<file path="config.mk">
export PLATFORM = ihp-sg13g2
export DESIGN_NAME = stopwatch_display_scan
export DESIGN_NICKNAME = d
export VERILOG_FILES = /design/src/rtl/stopwatch_display_scan.sv
export SDC_FILE = /design/constraint.sdc
export NUM_CORES = 1
export LEC_CHECK = 0
export BUFFER_PORTS_ARGS = -buffer_cell sg13g2_buf_2
export CORE_MARGIN = 22
export CORE_UTILIZATION = 47
export CTS_CLUSTER_DIAMETER = 120
export DETAILED_ROUTE_END_ITERATION = 8
export PLACE_DENSITY = 0.72
export SLEW_MARGIN = 5
export SYNTH_ARGS = -nofsm -noshare
export SYNTH_HDL_FRONTEND = slang
export SYNTH_SLANG_ARGS = --single-unit
</file>
<file path="constraint.sdc">
create_clock -name clk -period 2.9 [get_ports clk]
set_clock_uncertainty 0.2 [all_clocks]
set_input_delay 0.725 -clock clk [delete_from_list [all_inputs] [get_ports clk]]
set_output_delay 0.725 -clock clk [all_outputs]
set_load 0.05 [all_outputs]
</file>
<file path="src/rtl/stopwatch_display_scan.sv">
// Four-digit multiplexed 7-segment driver. Digits are captured only at frame boundaries,
// with display hold, leading-zero blanking, a dash for non-BCD codes and anode guard time.
module stopwatch_display_scan #(
    parameter int unsigned SCAN_DIV   = 2500,
    parameter int unsigned GUARD      = 4,
    parameter int unsigned DP_POS     = 2,
    parameter bit          ACTIVE_LOW = 1'b1
) (
    input  logic       clk,
    input  logic       reset,
    input  logic [3:0] digit0,
    input  logic [3:0] digit1,
    input  logic [3:0] digit2,
    input  logic [3:0] digit3,
    input  logic       hold,
    output logic [6:0] seg,
    output logic       dp,
    output logic [3:0] an,
    output logic       frame_done
);

    localparam int unsigned PW = (SCAN_DIV > 1) ? $clog2(SCAN_DIV) : 1;
    localparam logic [PW-1:0] PCNT_LAST = PW'(SCAN_DIV - 1);
    localparam logic [PW-1:0] GUARD_C   = PW'(GUARD);
    localparam logic [1:0]    DP_IDX    = 2'(DP_POS);
    localparam bit            BLANK3_EN = (DP_POS < 3);
    localparam bit            BLANK2_EN = (DP_POS < 2);

    logic [PW-1:0] pcnt_q, pcnt_d;
    logic [1:0]    idx_q, idx_d;
    logic [15:0]   snap_q, snap_d;
    logic [1:0]    hold_sync_q;
    logic          hold_s;
    logic          frame_end;

    logic [3:0] cur_digit;
    logic       an_on;
    logic       blank3, blank2, cur_blank;
    logic [6:0] seg_act;
    logic [3:0] an_act;
    logic       dp_act;

    function automatic logic [6:0] decode(input logic [3:0] d);
        unique case (d)
            4'd0:    decode = 7'h3F;
            4'd1:    decode = 7'h06;
            4'd2:    decode = 7'h5B;
            4'd3:    decode = 7'h4F;
            4'd4:    decode = 7'h66;
            4'd5:    decode = 7'h6D;
            4'd6:    decode = 7'h7D;
            4'd7:    decode = 7'h07;
            4'd8:    decode = 7'h7F;
            4'd9:    decode = 7'h6F;
            default: decode = 7'h40;
        endcase
    endfunction

    assign hold_s    = hold_sync_q[1];
    assign frame_end = (pcnt_q == PCNT_LAST) && (idx_q == 2'd3);

    always_comb begin
        pcnt_d = pcnt_q + PW'(1);
        idx_d  = idx_q;
        snap_d = snap_q;
        if (pcnt_q == PCNT_LAST) begin
            pcnt_d = '0;
            idx_d  = idx_q + 2'd1;
        end
        if (frame_end && !hold_s) begin
            snap_d = {digit3, digit2, digit1, digit0};
        end
    end

    always_comb begin
        cur_digit = snap_q[4*idx_q +: 4];
        an_on     = (pcnt_q >= GUARD_C);
        // Zero is the only blankable code, so invalid codes are never blanked.
        blank3    = BLANK3_EN && (snap_q[15:12] == 4'd0);
        blank2    = BLANK2_EN && blank3 && (snap_q[11:8] == 4'd0);
        cur_blank = ((idx_q == 2'd3) && blank3) || ((idx_q == 2'd2) && blank2);
        seg_act   = '0;
        an_act    = '0;
        dp_act    = 1'b0;
        if (an_on) begin
            an_act  = 4'b0001 << idx_q;
            seg_act = cur_blank ? 7'h00 : decode(cur_digit);
            dp_act  = (idx_q == DP_IDX);
        end
    end

    always_ff @(posedge clk or posedge reset) begin
        if (reset) begin
            pcnt_q      <= '0;
            idx_q       <= '0;
            snap_q      <= '0;
            hold_sync_q <= '0;
            frame_done  <= 1'b0;
            seg         <= {7{ACTIVE_LOW}};
            dp          <= ACTIVE_LOW;
            an          <= {4{ACTIVE_LOW}};
        end else begin
            pcnt_q      <= pcnt_d;
            idx_q       <= idx_d;
            snap_q      <= snap_d;
            hold_sync_q <= {hold_sync_q[0], hold};
            frame_done  <= frame_end;
            seg         <= seg_act ^ {7{ACTIVE_LOW}};
            dp          <= dp_act ^ ACTIVE_LOW;
            an          <= an_act ^ {4{ACTIVE_LOW}};
        end
    end

endmodule

</file>
==> metrics.md <==
| Metric | Value |
|---|---|
| Status | completed |
| Synthesized cell area | 3550 um2 |
| Pin count of the biggest net entering global routing | 9 |
| Peak VDD IR | 0.00227 V |
| TritonCTS clock tree | done |
| Top cell type's share of synthesized area | between 60% and 70% |
| CTS clk-pin slew, worst paths | ~0.040 ns |
| Clk pwr share | 21.3% |
| Highest cell delay on the worst timing path | 0.39 ns |
| Pwr Density | 282 nW/um2 |
| Worst path cell trace | buf_1, mux4_1, o21ai_1, nand3b_1, nor3_1 |
| Total GRT Usage | approximately 4.2% |
| TAP cells | 0 |
| CP Launch Type | flip-flop |
| Number of vias per cell | 5.74 |
| Count of cell types in the netlist | 26 |
| Crit path DAT | approximately 1.6 ns |
| P_int | 0.964 mW |
| Dpl ws | 1.11 ns |
| DRT iter0 DRCs | 48 |
| Synth area leader | dfrbpq_1 |
| Placer's final routability congestion estimate | 0.504 |
| Worst path slowest cell | mux4_1 |
| P_sw | 0.161 mW |
| I/O Buffers | 31 |
| Share of layout cells above drive strength 1 | 22.4% |
| Slew @ Worst Pin | 0.374 ns |
| Root Driver | buf_4 |
| H-tree levels | 3 |
| HP Class | flip-flop to flip-flop |
| Fmax | 595 MHz |
| Rows | 22 |
| Post-route ant nets | 0 |
| WL final | 4750 um |
| Flop pwr share | 73.4% |
| Chip Height | 131 um |
| Final setup TNS | 0 ns |
| Rel. slew slack | 85.1% |
| RSZ-0062 raised after global routing | no |
| Worst Path Max Fanout | 8 |
| Final hold violation count | 0 |
| Crit share post-route | between 50 and 60% |
| Initial DRT Pass Iterations | 3 |
| HPWL after DPL | 3770 um |
| Endpoints failing setup | 0 |
| Syn. warnings | 1 |
| Crit end category | flip-flop |
| Slew Viols, Final | 0 |
| Register area share after synthesis | about three fifths |
| Initial Utilization | 49.4% |
| Pins over their fanout limit | 0 |
| # IOs | 32 |
| Worst skew pair latency | 0.22 ns |
| Layout Nets | 227 |
| Max cap viols | 0 |
| Total number of vias | 1205 |
| Vias in the first global route | 1355 |
| Commonest non-fill, non-tap cell in the layout | dfrbpq_1 |
| Clk sinks | 44 |
| Synthesized flop and latch total | 44 |
| Setup ws final | roughly 1.2 ns |
| CTS-repair resized insts | 0 |
| Area Growth Syn to Fin | 12.3% |
| Core ar. | 7190 um2 |
| Setup Crit Path Kind | flip-flop to flip-flop |
| P_leak | about 220 nW |
| First-pass GRT wire length | ~8000 um |
| Worst EP required | 2.79 ns |
| Drt drc | 0 |
| Total power | 1.12 mW |
| Most frequent cells in the layout | dfrbpq_1 (44), buf_2 (31), inv_1 (25), mux2_1 (12), buf_1 (12) |
| Top post-synthesis cells by area | dfrbpq_1 (61%), mux2_1 (6.1%), mux4_1 (4.3%) |
| CTS Buf Count | 9 |
| Combinational Power Share | 5.3% |
| GRT overflow | 0 |
| Initial antenna violation count | 0 |
| Switching fraction of total power | between 10% and 20% |
| Die Area | 17100 um2 |
| WL/cell | 22.6 um |
| Mapped Nets | 179 |
| Synth Instances | 160 |
| Die X | 131 um |
| Syn avg cell area | about 22 um2 |
| Final Critical Period | 1.68 ns |
| Clock Path Buffers | 2 |
| Antenna diode count | 0 |
-- layer usage --
layer / track usage (%) / routed length, um
Metal5: 0 / 0
Metal3: 6.78 / 2210
Metal2: 10.6 / 2510
Metal4: 0 / 20
-- cells by family (layout without fill, tap and decap cells) --
kind of cell,after synthesis,in the layout,synth area share [%]
buf+inv,28,78,6.03
compound gates,8,8,2.04
flops,44,44,60.7
mux,22,22,13.8
xor+xnor,15,15,6.13
simple gates,43,43,11.2
-- metrics by stage --
| stage | instances | instance area [um2] | util, % | hold slack, ns |
|---|---|---|---|---|
| global route | 210 | 3990 | 55.5 | 0.114 |
| floorplan | 160 | 3550 | - | -0.0164 |
| global placement | 196 | 3820 | 53.1 | -0.0149 |
| CTS | 210 | 3990 | 55.5 | 0.0966 |
| finish | 210 | 3990 | 55.5 | 0.0937 |
| detailed placement | 196 | 3820 | 53.1 | -0.0158 |
-- sequential cells by signal, indices dropped and copies added, names as in the netlist --
register and flops:
snap_q 16, pcnt_q 12, seg 7, an 4, hold_sync_q 2, idx_q 2
frame_done 1
-- cell usage after synthesis --
cell / n
a21oi_1: 5
and3_1: 1
buf_1: 3
buf_16: 1
buf_2: 2
buf_4: 1
dfrbpq_1: 44
inv_1: 21
mux2_1: 12
mux2_2: 6
mux4_1: 4
nand2_1: 6
nand2b_1: 1
nand3_1: 5
nand3b_1: 1
nand4_1: 2
nor2_1: 10
nor2b_1: 2
nor3_1: 9
nor4_1: 2
nor4_2: 1
o21ai_1: 3
or2_1: 1
or4_1: 2
xnor2_1: 10
xor2_1: 5
-- final cells by class --
type                       count  area, um2
clock buffer                   9        131
clock inverter                 4       21.8
fill                         383       3200
inverter                      21        114
multi-input combinational     88       1180
sequential                    44       2160
timing repair buffer          44        385
-- power groups by stage --
stage	logic (mW)	registers, mW	clock network, mW
final	0.0595	0.826	0.240
after global routing	0.0646	0.826	0.268
after CTS	0.0604	0.826	0.246
after detailed placement	0.0593	0.834	0
after global placement	0.0577	0.834	0
after floorplan	0.0393	0.833	0
-- final timing paths --
check | start | endpoint | depth (start not counted) | slack [ns]
min in group asynchronous | reset | idx_q[1] | 2 | 0.62
max reg2reg | idx_q[1] | seg[4] | 5 | 1.22
min | pcnt_q[10] | pcnt_q[10] | 1 | 0.09
max in group asynchronous | reset | snap_q[4] | 4 | 1.35
max | idx_q[1] | seg[4] | 5 | 1.22
min reg2reg | pcnt_q[10] | pcnt_q[10] | 1 | 0.09
-- critical path, delay by kind of cell (launching register included) --
| kind | cells | cell delay, ns |
|---|---|---|
| flip-flops | 1 | 0.22 |
| AND/OR/NAND/NOR | 2 | 0.36 |
| multiplexers | 1 | 0.39 |
| AO/OA/AOI/OAI | 1 | 0.13 |
| buffers and inverters | 1 | 0.23 |
-- what timing repair did --
action	CTS	global route
setup buffers	0	0
hold buffers	1	0
hold endpoints to repair	1	0
Power figures use the tool's default switching activity.
